===== src/rtl/dma_master_pkg.sv =====
// Shared types and constants for the DMA master: bus widths, strobe polarities,
// FSM state encoding and the latched transfer job.
package dma_master_pkg;

    localparam int unsigned ADDR_W          = 30;
    localparam int unsigned DATA_W          = 32;
    localparam int unsigned LEN_W           = 16;
    localparam int unsigned WAIT_W          = 16;
    localparam int unsigned DEF_TIMEOUT_CYC = 255;

    localparam logic READ     = 1'b1;
    localparam logic WRITE    = 1'b0;
    localparam logic ENABLE_  = 1'b0;
    localparam logic DISABLE_ = 1'b1;

    typedef enum logic [2:0] {
        IDLE,
        REQ,
        RD,
        WR,
        DONE
    } dmaState_e;

    // Transfer progress; wrPend remembers which access to retry after a lost grant.
    typedef struct packed {
        logic [ADDR_W-1:0] src;
        logic [ADDR_W-1:0] dst;
        logic [LEN_W-1:0]  cnt;
        logic              wrPend;
    } dmaJob_t;

    function automatic logic [ADDR_W-1:0] addrInc(input logic [ADDR_W-1:0] a);
        return a + ADDR_W'(1);
    endfunction

endpackage


===== src/rtl/dma_master_wdog.sv =====
// Per-access wait counter: counts cycles an access stays pending, clears otherwise.
module dma_master_wdog
    import dma_master_pkg::*;
(
    input  logic              clk,
    input  logic              reset,
    input  logic              run,
    output logic [WAIT_W-1:0] waitCnt
);

    always_ff @(posedge clk or posedge reset) begin
        if (reset) begin
            waitCnt <= '0;
        end else if (run) begin
            waitCnt <= waitCnt + WAIT_W'(1);
        end else begin
            waitCnt <= '0;
        end
    end

endmodule


===== src/rtl/dma_master.sv =====
// DMA master: copies Len words from SrcAddr to DstAddr as alternating read/write
// accesses on the shared bus, retrying on grant loss and aborting on slave timeout.
module dma_master
    import dma_master_pkg::*;
#(
    parameter int unsigned TIMEOUT_CYC = DEF_TIMEOUT_CYC
) (
    input  logic              clk,
    input  logic              reset,
    input  logic              Start,
    input  logic [ADDR_W-1:0] SrcAddr,
    input  logic [ADDR_W-1:0] DstAddr,
    input  logic [LEN_W-1:0]  Len,
    output logic              Busy,
    output logic              Done,
    output logic              Err,
    output logic              BusReq_,
    input  logic              BusGrnt_,
    output logic [ADDR_W-1:0] BusAddr,
    output logic              BusAs_,
    output logic              BusRW,
    output logic [DATA_W-1:0] BusWrData,
    input  logic [DATA_W-1:0] BusRdData,
    input  logic              BusRdy_
);

    dmaState_e         state, stateNxt;
    dmaJob_t           job, jobNxt;
    logic [DATA_W-1:0] rdBuf, rdBufNxt;
    logic              busyNxt, doneNxt, errNxt;
    logic              reqNxt, asNxt, rwNxt;
    logic [ADDR_W-1:0] addrNxt;
    logic [DATA_W-1:0] wrDataNxt;
    logic              launch;
    logic [WAIT_W-1:0] waitCnt;
    logic              timeoutHit;

    // Counter runs only while an access that was already on the bus stays on it.
    dma_master_wdog u_wdog (
        .clk     (clk),
        .reset   (reset),
        .run     ((BusAs_ == ENABLE_) && (asNxt == ENABLE_)),
        .waitCnt (waitCnt)
    );

    assign timeoutHit = (waitCnt == WAIT_W'(TIMEOUT_CYC - 1));

    // Next-state and next-output logic.
    always_comb begin
        stateNxt  = state;
        jobNxt    = job;
        rdBufNxt  = rdBuf;
        busyNxt   = Busy;
        doneNxt   = 1'b0;
        errNxt    = 1'b0;
        reqNxt    = BusReq_;
        asNxt     = BusAs_;
        rwNxt     = BusRW;
        addrNxt   = BusAddr;
        wrDataNxt = BusWrData;
        launch    = 1'b0;

        unique case (state)
            IDLE: begin
                if (Start) begin
                    if (Len != '0) begin
                        jobNxt   = '{src: SrcAddr, dst: DstAddr, cnt: Len, wrPend: 1'b0};
                        busyNxt  = 1'b1;
                        reqNxt   = ENABLE_;
                        stateNxt = REQ;
                    end else begin
                        doneNxt  = 1'b1;
                        stateNxt = DONE;
                    end
                end
            end
            REQ: begin
                if (BusGrnt_ == ENABLE_) begin
                    launch   = 1'b1;
                    stateNxt = job.wrPend ? WR : RD;
                end
            end
            RD, WR: begin
                // BusAs_ high here is the one-cycle gap before the access starts.
                if (BusAs_ == DISABLE_) begin
                    if (BusGrnt_ == ENABLE_) begin
                        launch = 1'b1;
                    end else begin
                        stateNxt = REQ;
                    end
                end else if (BusRdy_ == ENABLE_) begin
                    asNxt = DISABLE_;
                    if (state == RD) begin
                        rdBufNxt      = BusRdData;
                        jobNxt.wrPend = 1'b1;
                        stateNxt      = WR;
                    end else begin
                        jobNxt.src    = addrInc(job.src);
                        jobNxt.dst    = addrInc(job.dst);
                        jobNxt.cnt    = job.cnt - LEN_W'(1);
                        jobNxt.wrPend = 1'b0;
                        if (job.cnt == LEN_W'(1)) begin
                            doneNxt  = 1'b1;
                            reqNxt   = DISABLE_;
                            stateNxt = DONE;
                        end else begin
                            stateNxt = RD;
                        end
                    end
                end else if (BusGrnt_ == DISABLE_) begin
                    asNxt    = DISABLE_;
                    stateNxt = REQ;
                end else if (timeoutHit) begin
                    asNxt      = DISABLE_;
                    reqNxt     = DISABLE_;
                    doneNxt    = 1'b1;
                    errNxt     = 1'b1;
                    jobNxt.cnt = '0;
                    stateNxt   = DONE;
                end
            end
            DONE: begin
                busyNxt  = 1'b0;
                stateNxt = IDLE;
            end
            default: begin
                stateNxt = IDLE;
            end
        endcase

        if (launch) begin
            asNxt   = ENABLE_;
            rwNxt   = job.wrPend ? WRITE : READ;
            addrNxt = job.wrPend ? job.dst : job.src;
            if (job.wrPend) begin
                wrDataNxt = rdBuf;
            end
        end
    end

    always_ff @(posedge clk or posedge reset) begin
        if (reset) begin
            state     <= IDLE;
            job       <= '0;
            rdBuf     <= '0;
            Busy      <= 1'b0;
            Done      <= 1'b0;
            Err       <= 1'b0;
            BusReq_   <= DISABLE_;
            BusAs_    <= DISABLE_;
            BusRW     <= READ;
            BusAddr   <= '0;
            BusWrData <= '0;
        end else begin
            state     <= stateNxt;
            job       <= jobNxt;
            rdBuf     <= rdBufNxt;
            Busy      <= busyNxt;
            Done      <= doneNxt;
            Err       <= errNxt;
            BusReq_   <= reqNxt;
            BusAs_    <= asNxt;
            BusRW     <= rwNxt;
            BusAddr   <= addrNxt;
            BusWrData <= wrDataNxt;
        end
    end

endmodule


===== config.mk =====
export PLATFORM = asap7
export DESIGN_NAME = dma_master
export DESIGN_NICKNAME = d
export VERILOG_FILES = /design/src/rtl/dma_master_pkg.sv /design/src/rtl/dma_master_wdog.sv /design/src/rtl/dma_master.sv
export SDC_FILE = /design/constraint.sdc
export NUM_CORES = 1
export LEC_CHECK = 0
export BUFFER_PORTS_ARGS = -buffer_cell BUFx2_ASAP7_75t_R
export CORE_UTILIZATION = 30
export CORNER = TC
export CTS_CLUSTER_DIAMETER = 30
export DETAILED_ROUTE_END_ITERATION = 16
export GPL_TIMING_DRIVEN = 0
export PLACE_DENSITY_LB_ADDON = 0.05
export SLEW_MARGIN = 20
export SYNTH_ARGS = -nofsm -noshare
export SYNTH_HDL_FRONTEND = slang
export SYNTH_SLANG_ARGS = --single-unit

===== constraint.sdc =====
# times in ps, capacitances in fF
create_clock -name clk -period 1293 [get_ports clk]
set_input_delay 129.3 -clock clk [delete_from_list [all_inputs] [get_ports clk]]
set_output_delay 129.3 -clock clk [all_outputs]
set_load 1 [all_outputs]

# Word level (Yosys, flattened, before mapping)
# Cells that the tools add are included.
# totals
regBits	196
inputBits	113
out_inout_bits	68
word_cells	112
# op_classes
add_sub_neg	4
n_eq_ne	18
n_mux	58
bitwise_logic	3
n_reduce_logical	14
# op_table
op	n
$mux W77	3
$pmux W77 S2	1
$mux W76	1
$mux W16	4
$add A30 B1 Y30 const B	2
$mux W60	1
$mux W1	32
$mux W3	10
$mux W30	1
$add A16 B1 Y16 const B	1
$eq A16 B1 Y1 const B	1
$eq A16 B8 Y1 const B	1
$reduce_bool A16 Y1	1
$sub A16 B1 Y16 const B	1
$ne A3 B3 Y1 const B	5
$ne A2 B2 Y1 const B	6
$pmux W3 S3	1
$pmux W1 S2	4
$reduce_and A4 Y1	2
$reduce_and A8 Y1	1
$reduce_and A7 Y1	1
$eq A3 B2 Y1 const B	2
$reduce_and A6 Y1	1
$reduce_and A5 Y1	1
other kinds (10)	13

# Logic depth before layout (Yosys ltp)
# Gate-level depths: netlist of the first run.
# logic_depth
ltp_word	10
mapped_depth	10
mapped_depth_nobuf	6

# By module
# From an unflattened synthesis of the first run, not the netlist that was laid out.
# unflattened
hier_cells	1142
hier_area_um2	161.269
# modules_own_cells
mod	n_inst	cells_each	area_each_um2	seq_area_each_um2
dma_master	1	1063	149.839	68.234
dma_master_wdog	1	79	11.431	6.065

# Worst setup path before layout of the first run
# OpenSTA, ideal clock, no wires.
# synth_path
path_type	input to register
startpoint	input port Len[4]
endpoint	register rdBuf[29]
setup_time_ps	18.8
arrival_time_ps	344.6
required_time_ps	1274.2
setup_slack_ps	929.6
stages	8
n_path_buf	3
path_cell_list	OR4x1 -> NOR2x1 -> AOI21x1 -> BUFx2 -> OAI21x1 -> BUFx3 -> BUFx3 -> OA21x2
# synth_rtl
element	line	rtl
from (decl)	dma_master.sv:13	input logic [LEN_W-1:0] Len,
to (signal assigned)	dma_master.sv:157	rdBuf <= rdBufNxt;
to (decl)	dma_master.sv:29	logic [DATA_W-1:0] rdBuf, rdBufNxt;

# Worst setup path in the final report of the first run
# layout_path
startpoint	register state[1]
endpoint	register BusAddr[24]
# layout_between
elab_chain_cells	3
elab_cells_between_ends	5
classes_between	eq/ne (3); mux (1); reduce/logical (1)
# layout_rtl
element	line	rtl
from (decl)	dma_master.sv:27	dmaState_e state, stateNxt;
from (signal assigned)	dma_master.sv:155	state <= stateNxt;
$eq A3 B2 Y1	dma_master.sv:63	unique case (state)
$reduce_or A2 Y1	dma_master.sv:63	
$pmux W1 S2 (*)	dma_master.sv:63	
to (signal assigned)	dma_master.sv:164	BusAddr <= addrNxt;
to (decl)	dma_master.sv:19	output logic [ADDR_W-1:0] BusAddr,
# Mark *: on every way between the ends. The rest lies on a longest branch, timed or not.
# A chain may end at the register's enable or synchronous reset.

==> results of run 1 <==
## per-stage QoR
step | utilization (%) | instances
2_1_floorplan | - | 1264
3_3_place_gp | 35.5 | 1612
3_5_place_dp | 35.8 | 1617
4_1_cts | 37.3 | 1649
5_1_grt | 37.3 | 1649
6_report | 37.3 | 1649
## synth_stat cells (all sizes together), types with 4 or more instances
cell	number
OR2	23
OA22	4
AO32	4
NAND2	81
AND3	56
NOR2	11
OAI21	52
AND2	48
OA21	117
XOR2	4
AND4	6
OR3	55
OR4	22
OR5	7
BUF	70
AOI22	37
AND5	4
OAI22	15
INV	94
AOI21	44
AO21	92
AO222	10
DFFASRHQN	196
## worst paths after layout
path                                           startpoint                        end
worst max-delay path                 state[1]$_DFFE_PP0P_    BusAddr[24]$_DFFE_PP0P_
worst min register to register  BusWrData[15]$_DFFE_PP0P_  BusWrData[15]$_DFFE_PP0P_
worst min-delay path                                reset      rdBuf[12]$_DFFE_PP0P_
worst max register to register       state[1]$_DFFE_PP0P_    BusAddr[24]$_DFFE_PP0P_
min in group clk                BusWrData[15]$_DFFE_PP0P_  BusWrData[15]$_DFFE_PP0P_
max in group asynchronous                           reset        BusReq_$_DFFE_PP1P_
## power breakdown
part | internal (mW) | total, mW | switching (mW)
Sequential | 0.279 | 0.348 | 0.0688
Clock | 0.103 | 0.184 | 0.0810
Combinational | 0.219 | 0.474 | 0.254
Total | 0.602 | 1.01 | 0.404
## flip-flops by register name (all words and copies together), names as in the netlist
register / flops
u_wdog.waitCnt: 16
rdBuf: 32
BusReq_: 1
BusWrData: 32
Busy: 1
Done: 1
Err: 1
state: 3
job: 77
BusRW: 1
BusAs_: 1
BusAddr: 30
## cell families (layout without fill, tap and decap cells)
kind of cell	Yosys count	after routing	synth area share, %
compound gates	386	386	27.6
xor+xnor	5	5	0.512
buf+inv	164	381	5.98
flops	196	196	47.4
other cells	1	196	0.0279
simple gates	317	317	18.5
## metal layers
metal,global-route usage (%),up-vias
M4,2.52,128
M3,17.4,570
M1,-,4355
M5,2.34,0
M7,0,-
M6,0,0
M2,22.7,7063
## cell type report
cell class                      count  area, sq um  share of cell area (%)
Sequential cell                   196         74.3                    38.6
Multi-Input combinational cell    708         73.0                    37.9
Timing Repair Buffer              185         15.1                    7.82
Tie cell                          196         8.57                    4.45
Clock buffer                       22         6.04                    3.13
Buffer                             70         5.26                    2.73
Tap cell                          168         4.90                    2.54
Inverter                           94         4.16                    2.16
Clock inverter                     10         1.46                   0.756
==> flow_metrics.py, run 1 <==
metrics = {
    "run_status": {
        "outcome": "complete, no violations",
    },
    "global_route": {
        "grt_util_all_layers_pct": 9.18,
        "grt_pass1_wl_mm": 6.76,
        "grt_max_degree": 45,
        "grt_overflow": 0,
        "grt_pass1_vias": 10900,
    },
    "logic_synthesis": {
        "yosysWarnings": 1,
        "synth_area_sq_um": 157,
        "synth_area_leader_cell": "DFFASRHQNx1",
        "synth_async_sr_flop_share_pct": 100,
        "synth_ff_type": "DFFASRHQNx1",
        "netlist_instances": 1069,
        "ys_seq_area_share_pct": 47.4,
        "synth_top_cell_area_share_pct": 47.4,
        "ys_seq_elements": 196,
        "avgSynthCellArea_sq_um": 0.147,
        "synth_cell_types": 37,
        "netlist_top_cells_area": "DFFASRHQNx1, OA21x2, AO21x1",
    },
    "pwr": {
        "power_density_mw_per_mm2": 5220,
        "power_mw": 1.01,
        "leakagePower_nw": 138,
        "vdd_ir_drop_max_uv": 1250,
    },
    "cells_and_area": {
        "final_cell_area_sq_um": 193,
        "layout-drive-gt1-share_pct": 34.1,
        "diodes": 0,
        "final_nets": 1581,
        "syn2layout_area_growth_pct": 23.0,
        "nFillCells": 2657,
        "layout_commonest_cell": "BUFx2",
        "mostFrequentLayoutCells": "BUFx2, DFFASRHQNx1, TIEHIx1, OA21x2, INVx1",
    },
    "floorplan": {
        "core_area_sq_um": 517,
        "dieArea_sq_um": 618,
        "fp.dieW_um": 24.9,
        "io_pins": 181,
        "fp.dieH_um": 24.9,
        "fp-row-count": 84,
        "start_util_pct": 30.3,
    },
    "run": {
        "max-cap-violations": 0,
    },
    "placed_design": {
        "dp_hpwl_mm": 3.42,
        "dp_slack_ps": 861,
        "io_buffer_count": 180,
        "dpl_cell_area_sq_um": 185,
        "gp_congestion": 0.557,
    },
    "setup_path": {
        "crit_type": "flop to flop",
        "r2r_cells": 9,
        "worst_ep_required_time_ps": 1352,
        "worst_path_largest_cell_delay_ps": 61,
        "crit_slowest_cell": "NAND2x1",
        "end_kind": "flop",
        "critPathLaunchType": "flop",
        "crit_chain": "BUFx3 > INVx1 > NAND2x1 > OA21x2 > NOR2x1 > BUFx2 > BUFx3 > NAND2x1 > OA21x2",
        "cp.depth": 9,
        "crit_family": "buffers and inverters",
        "reg2reg_slack_ps": 890,
        "worst-path-buf-inv": 4,
        "cp_max_fo": 10,
        "crit_arrival_ps": 461,
    },
    "route": {
        "wire_per_inst_um": 2.84,
        "drtPass1Iterations": 4,
        "route.detailed.vias_per_inst": 7.35,
        "dr_wl_m4_um": 285,
        "wirelength_mm": 4.68,
        "wl_m2_mm": 2.10,
        "top_layer": "M5",
        "wl_m3_mm": 2.17,
        "drt_iter0_markers": 228,
        "drc": 0,
        "ant_nets": 0,
        "num_vias": 12100,
    },
    "timing": {
        "fmax_ghz": 2.48,
        "drv_slew": 0,
        "setup_ws_ps": 890,
        "whs_ps": 53.4,
        "slew_headroom_pct": 66.8,
        "fin_setup_tns_ps": 0,
        "finalSetupViolCount": 0,
        "worst_pin_slew_ps": 106,
        "fin_worst_skew_ps": 12.3,
        "rsz0062_at_grt": "false",
        "fin_crit_sh_pct": 31.1,
        "hold_violations": 0,
        "fin_crit_ps": 403,
    },
    "cts": {
        "root_buffer": "BUFx8",
        "cts_tree": "built",
        "ctsHoldBuffers": 0,
        "postCtsSetupBuffers": 0,
        "cts_made_buffers": 17,
        "insertion_delay_ps": 88,
        "path_clk_slew_ps": 15,
        "clock_sinks": 196,
        "cts_resized": 0,
        "cts.path.max_buffers": 2,
        "cts_max_level": 4,
    },
    "worst_hold_path": {
        "hp-class": "input pin to async pin",
    },
}
No activity file was read; power rests on OpenSTA's default activity.
==> run 2: changes to the inputs <==
- ABC_AREA: not set -> 1
- clock period: 1293 -> 360 ps (I/O delays scaled with it)
==> run 2 against run 1 <==
Net effect:
- worst setup slack got worse by 870 ps
- utilization increased by 1.1 points
- critical path type unchanged
- wire length increased by 11%
- maximum frequency increased by 18%
- non-clock buffer count increased by 177
- first-iteration DRC count increased by 24%
- critical endpoint is now BusWrData[7]$_DFFE_PP0P_
- clock skew decreased by 5.0 ps
- synthesized cell count increased by 33%
- synthesized area increased by 19%
- critical path depth increased by 1
==> flow_metrics.py, run 2 <==
metrics = {
    "placed_design": {
        "dp_slack_ps": -38.1,
        "dp_hpwl_mm": 3.95,
        "gp_congestion": 0.554,
        "io_buffer_count": 179,
    },
    "route": {
        "drt_iter0_markers": 282,
        "wirelength_mm": 5.19,
        "top_layer": "M5",
        "wl_m3_mm": 2.61,
        "drc": 0,
        "wire_per_inst_um": 2.37,
        "drtPass1Iterations": 2,
        "dr_wl_m4_um": 217,
        "ant_nets": 0,
        "route.detailed.vias_per_inst": 6.46,
        "num_vias": 14200,
        "wl_m2_mm": 2.22,
    },
    "cells_and_area": {
        "syn2layout_area_growth_pct": 27.3,
        "seqCellArea_sq_um": 74.3,
        "final_nets": 2108,
        "largest_reg_flops": 77,
        "top_register": "job",
        "reg_top3": "job x77, BusWrData x32, rdBuf x32",
        "final_util_pct": 38.4,
        "mostFrequentLayoutCells": "BUFx2, INVx1, DFFASRHQNx1, TIEHIx1, NAND2x1",
        "layout_commonest_cell": "BUFx2",
        "multi_input_area_sq_um": 97.9,
        "layout-drive-gt1-share_pct": 30.1,
        "diodes": 0,
        "nFillCells": 3307,
    },
    "logic_synthesis": {
        "avgSynthCellArea_sq_um": 0.131,
        "synth_ff_type": "DFFASRHQNx1",
        "synthTopCellsByCount": "INVx1, DFFASRHQNx1, NAND2x1, NOR2x1, OAI21x1",
        "synth_area_sq_um": 187,
        "synth_comb_area_leader": "compound AO/OA/AOI/OAI gates",
        "synth_top_cell_area_share_pct": 39.8,
        "yosys.area_share.simple_pct": 24.3,
        "yosysWarnings": 1,
        "synth_adder_area_share_pct": 0,
        "synth_cell_types": 27,
        "netlist_instances": 1422,
        "synthXorXnorAreaFrac_pct": 2.84,
        "ys_seq_elements": 196,
        "synth_area_leader_cell": "DFFASRHQNx1",
        "synth_async_sr_flop_share_pct": 100,
        "ys_seq_area_share_pct": 39.8,
        "yosysMostFrequentCell": "INVx1",
        "synth_compound_area_share_pct": 25.1,
        "netlist_top_cells_area": "DFFASRHQNx1, OAI21x1, NAND2x1",
    },
    "run_status": {
        "outcome": "complete, no violations",
    },
    "timing": {
        "slew_headroom_pct": 54.0,
        "hold_violations": 0,
        "whs_ps": 5.82,
        "fin_crit_ps": 342,
        "fin_crit_sh_pct": 94.9,
        "worst_pin_slew_ps": 147,
        "drv_slew": 0,
        "setup_ws_ps": 18.3,
        "fin_worst_skew_ps": 7.25,
        "fmax_ghz": 2.93,
        "fin_setup_tns_ps": 0,
        "finalSetupViolCount": 0,
    },
    "pwr": {
        "power_density_mw_per_mm2": 16900,
        "vdd_ir_drop_max_uv": 4570,
        "leakagePower_nw": 157,
        "power_mw": 4.01,
    },
    "setup_path": {
        "end_kind": "flop",
        "crit_arrival_ps": 404,
        "cp_max_fo": 10,
        "critPathLaunchType": "flop",
        "worst_ep_required_time_ps": 422,
        "crit_type": "flop to flop",
    },
    "global_route": {
        "grt_util_all_layers_pct": 8.77,
        "grt_overflow": 0,
        "grt_pass1_wl_mm": 7.78,
        "grt_pass1_vias": 13400,
        "grt_max_degree": 71,
    },
    "cts": {
        "clock_sinks": 196,
        "cts.path.max_buffers": 2,
        "cts_tree": "built",
        "path_clk_slew_ps": 16,
        "cts_max_level": 4,
        "cts_made_buffers": 17,
        "root_buffer": "BUFx8",
        "insertion_delay_ps": 84,
    },
    "floorplan": {
        "io_pins": 181,
        "core_area_sq_um": 618,
        "fp-row-count": 92,
        "start_util_pct": 30.2,
        "fp.dieH_um": 26.9,
        "fp.dieW_um": 26.9,
        "dieArea_sq_um": 726,
    },
    "worst_hold_path": {
        "hp-class": "input pin to flop",
    },
    "run": {
        "max-cap-violations": 0,
    },
}
-- run 2: logic make-up (layout without fill, tap and decap cells) --
| family | count (synthesis) | in the layout |
|---|---|---|
| flip-flops | 196 | 196 |
| other | 1 | 196 |
| AND/OR/NAND/NOR | 494 | 494 |
| buffers and inverters | 279 | 670 |
| AO/OA/AOI/OAI | 419 | 419 |
| XOR/XNOR | 33 | 33 |
-- run 2: where the power goes --
group	internal (mW)	total [mW]	leakage [nW]	switching (mW)
registers	1.01	1.30	32.5	0.286
clock network	0.357	0.700	11.6	0.343
logic	0.820	2.02	113	1.20
total	2.19	4.01	157	1.83
-- run 2: critical path, cell delays in order (launching register included) --
cell and delay, ps:
DFFASRHQNx1 65, INVx2 26, NAND2x2 24, INVx4 27, NAND2x2 17, AOI21x1 32
NAND2x2 21, BUFx3 35, BUFx4f 35, NOR2x1 13, AO21x1 18
-- run 2: per-stage QoR --
step,instances,instance area [sq um]
floorplan,1617,195
finish,2192,237
global placement,1980,214
global route,2192,237
detailed placement,1982,215
CTS,2188,237
-- run 2: worst paths after layout --
check / startpoint / endpoint / slack [ps] / cells past startpoint
worst max-delay path: state[1]$_DFFE_PP0P_ / BusWrData[7]$_DFFE_PP0P_ / 18 / 10
worst min-delay path: BusGrnt_ / state[1]$_DFFE_PP0P_ / 6 / 4
worst max register to register: state[1]$_DFFE_PP0P_ / BusWrData[7]$_DFFE_PP0P_ / 18 / 10
worst min register to register: BusReq_$_DFFE_PP1P_ / BusReq_$_DFFE_PP1P_ / 58 / 1
max in group asynchronous: reset / BusRW$_DFFE_PP1P_ / 178 / 7
min in group asynchronous: reset / u_wdog.waitCnt[5]$_DFF_PP0_ / 15 / 5
-- run 2: layer usage --
layer / track usage [%] / vias up
M1: - / 5481
M2: 20.7 / 8049
M3: 18.0 / 478
M4: 1.89 / 142
M5: 2.05 / 0
M6: 0 / 0
M7: 0 / -
-- run 2: timing repair --
| action | CTS | global route |
|---|---|---|
| resized for setup | 6 | 9 |
| hold buffers | 171 | 3 |
| setup buffers | 3 | 1 |
| pin swaps | 1 | 1 |
| endpoints found under the hold margin | 171 | 3 |
| setup endpoints to repair | 157 | 114 |
-- run 2: cell type report --
class,instances,share of cell area (%)
inverter,206,3.87
clock buffer,17,2.24
tie,196,3.61
multi-input combinational,946,41.2
clock inverter,15,1.71
tap,184,2.26
buffer,73,2.42
timing repair buffer,359,11.4
sequential,196,31.3
==> run 3: changes to the inputs <==
- SYNTH_HIERARCHICAL: not set -> 1
- SYNTH_MINIMUM_KEEP_SIZE: not set -> 0
==> run 3 against run 2 <==
Net effect:
- die area increased by 1.8%
- largest power group unchanged
- total power increased by 6.5%
- synthesized cell count increased by 2.3%
- critical endpoint is now BusAddr[21]$_DFFE_PP0P_
- worst setup slack got worse by 4.0 ps
- register-to-register slack got worse by 4 ps
- flip-flop and latch count unchanged
==> flow_metrics.py, run 3 <==
metrics = {
    "logic_synthesis": {
        "synth_cell_types": 32,
        "synth_area_sq_um": 190,
        "synth_ff_type": "DFFASRHQNx1",
        "synth_adder_area_share_pct": 0,
        "avgSynthCellArea_sq_um": 0.131,
        "synth_area_leader_cell": "DFFASRHQNx1",
        "yosysWarnings": 33,
        "synthTopCellsByCount": "NOR2x1, NAND2x1, DFFASRHQNx1, INVx1, AO21x1",
        "synth_top_cell_area_share_pct": 39.0,
        "synth_comb_area_leader": "simple AND/OR/NAND/NOR gates",
        "netlist_top_cells_area": "DFFASRHQNx1, NOR2x1, NAND2x1",
        "synth_async_sr_flop_share_pct": 100,
        "ys_seq_elements": 196,
        "netlist_instances": 1454,
        "yosys.area_share.simple_pct": 28.3,
        "yosysMostFrequentCell": "NOR2x1",
        "synthXorXnorAreaFrac_pct": 3.12,
        "ys_seq_area_share_pct": 39.0,
        "synth_compound_area_share_pct": 22.1,
    },
    "pwr": {
        "leakagePower_nw": 158,
        "vdd_ir_drop_max_uv": 4460,
        "power_density_mw_per_mm2": 17800,
        "power_mw": 4.28,
    },
    "setup_path": {
        "critPathLaunchType": "flop",
        "r2r-end": "BusAddr[21]$_DFFE_PP0P_",
        "crit_type": "flop to flop",
        "r2r-start": "state[0]$_DFFE_PP0P_",
        "crit_arrival_ps": 406,
        "worst_ep_required_time_ps": 420,
        "r2r_cells": 8,
        "cp_max_fo": 10,
        "reg2reg_slack_ps": 14,
        "end_kind": "flop",
    },
    "cts": {
        "cts_made_buffers": 17,
        "path_clk_slew_ps": 16,
        "cts_tree": "built",
        "cts.path.max_buffers": 2,
        "root_buffer": "BUFx8",
        "clock_sinks": 196,
        "cts_max_level": 4,
        "insertion_delay_ps": 84,
    },
    "cells_and_area": {
        "top_register": "job",
        "layout-drive-gt1-share_pct": 28.6,
        "largest_reg_flops": 77,
        "final_nets": 2132,
        "diodes": 0,
        "reg_top3": "job x77, BusWrData x32, rdBuf x32",
        "mostFrequentLayoutCells": "BUFx2, NOR2x1, NAND2x1, DFFASRHQNx1, TIEHIx1",
        "layout_commonest_cell": "BUFx2",
        "final_cells": 2263,
        "syn2layout_area_growth_pct": 26.3,
    },
    "timing": {
        "fin_crit_ps": 346,
        "fin_worst_skew_ps": 7.00,
        "drv_slew": 0,
        "finalSetupViolCount": 0,
        "setup_ws_ps": 14.2,
        "worst_pin_slew_ps": 177,
        "rsz0062_at_grt": "false",
        "fmax_ghz": 2.89,
        "hold_violations": 0,
        "slew_headroom_pct": 44.6,
        "fin_crit_sh_pct": 96.1,
    },
    "route": {
        "drtPass1Iterations": 4,
        "wl_m2_mm": 2.33,
        "wire_per_inst_um": 2.41,
        "route.detailed.vias_per_inst": 6.40,
        "drt_iter0_markers": 224,
        "drc": 0,
        "dr_wl_m4_um": 275,
        "num_vias": 14500,
        "wirelength_mm": 5.46,
        "wl_m3_mm": 2.65,
        "ant_nets": 0,
    },
    "placed_design": {
        "dp_hpwl_mm": 4.14,
        "io_buffer_count": 180,
        "gp_congestion": 0.552,
        "place_inst": 2061,
        "dp_slack_ps": -14.6,
    },
    "run": {
        "max-cap-violations": 0,
    },
    "floorplan": {
        "fp-row-count": 92,
        "dieArea_sq_um": 739,
        "core_area_sq_um": 624,
        "fp.dieH_um": 27.2,
        "io_pins": 181,
        "fp.dieW_um": 27.2,
        "start_util_pct": 30.5,
    },
    "worst_hold_path": {
        "hp-class": "input pin to flop",
        "holdPathEnd": "rdBuf[19]$_DFFE_PP0P_",
        "min_from": "BusRdData[19]",
        "whs_path_depth": 4,
    },
    "run_status": {
        "outcome": "complete, no violations",
    },
    "global_route": {
        "grt_util_all_layers_pct": 9.11,
        "grt_pass1_wl_mm": 8.11,
        "grt_pass1_vias": 13800,
        "grt_overflow": 0,
        "grt_max_degree": 74,
    },
}
## run 3: cell families (layout without fill, tap and decap cells)
group	count (synthesis)	after routing
buffers and inverters	263	647
flip-flops	196	196
other	2	196
XOR/XNOR	37	37
AND/OR/NAND/NOR	570	570
AO/OA/AOI/OAI	386	386
## run 3: area by class of cell
type / count / area (sq um)
tie: 196 / 8.57
timing repair buffer: 352 / 26.5
clock buffer: 19 / 5.45
sequential: 196 / 74.3
clock inverter: 13 / 2.58
tap: 231 / 6.74
multi-input combinational: 993 / 102
buffer: 66 / 5.53
fill: 3302 / 383
inverter: 197 / 8.84
## run 3: power by group
group	switching [mW]	total [mW]	leakage [nW]	internal, mW
logic	1.38	2.31	114	0.928
clock network	0.318	0.665	10.7	0.348
registers	0.276	1.30	32.5	1.03
total	1.98	4.28	158	2.30
## run 3: worst max path at each step
stage          slack (ps)                       to                  from  depth (start not counted)
4_1_cts               0.6  BusAddr[22]$_DFFE_PP0P_  state[0]$_DFFE_PP0P_                          8
6_report               14  BusAddr[21]$_DFFE_PP0P_  state[0]$_DFFE_PP0P_                          8
3_3_place_gp          -60        BusRW$_DFFE_PP1P_                 reset                          2
2_1_floorplan          43      job[49]$_DFFE_PP0P_  state[1]$_DFFE_PP0P_                         10
5_1_grt              0.09      job[44]$_DFFE_PP0P_   job[18]$_DFFE_PP0P_                          8
3_5_place_dp          -15      job[51]$_DFFE_PP0P_  state[1]$_DFFE_PP0P_                         10
## run 3: repair_timing
| action | in CTS | in global routing |
|---|---|---|
| hold buffers | 164 | 0 |
| hold endpoints to repair | 162 | 0 |
| gates resized for setup | 1 | 8 |
| setup endpoints to repair | 40 | 76 |
| pin swaps | 1 | 0 |
| setup buffers | 4 | 2 |
## run 3: per-layer routing
layer	vias up	share of wire (%)	GRT usage, %
M1	5550	-	-
M2	8268	43	21.4
M3	508	49	18.4
M4	153	5.0	2.09
M5	0	3.8	2.66
M6	0	0	0
M7	-	0	0
## run 3: per-stage QoR
stage	TNS (ps)	utilization, %	hold WS, ps	instance area [sq um]
final	0	38.5	6.52	240
after global routing	0	38.5	0.764	240
after CTS	0	38.5	0.0147	240
after detailed placement	-371	35.2	50.5	220
after global placement	-373	35.1	58.4	219
after floorplan	0	-	41.5	199
## run 3: worst max-delay path: stages, from the launching register on
cell         delay [ps]
DFFASRHQNx1          73
INVx2                23
AND3x1               42
OA21x2               31
BUFx4f               25
NAND2x2              19
BUFx6f               28
BUFx2                43
OAI21x1              21
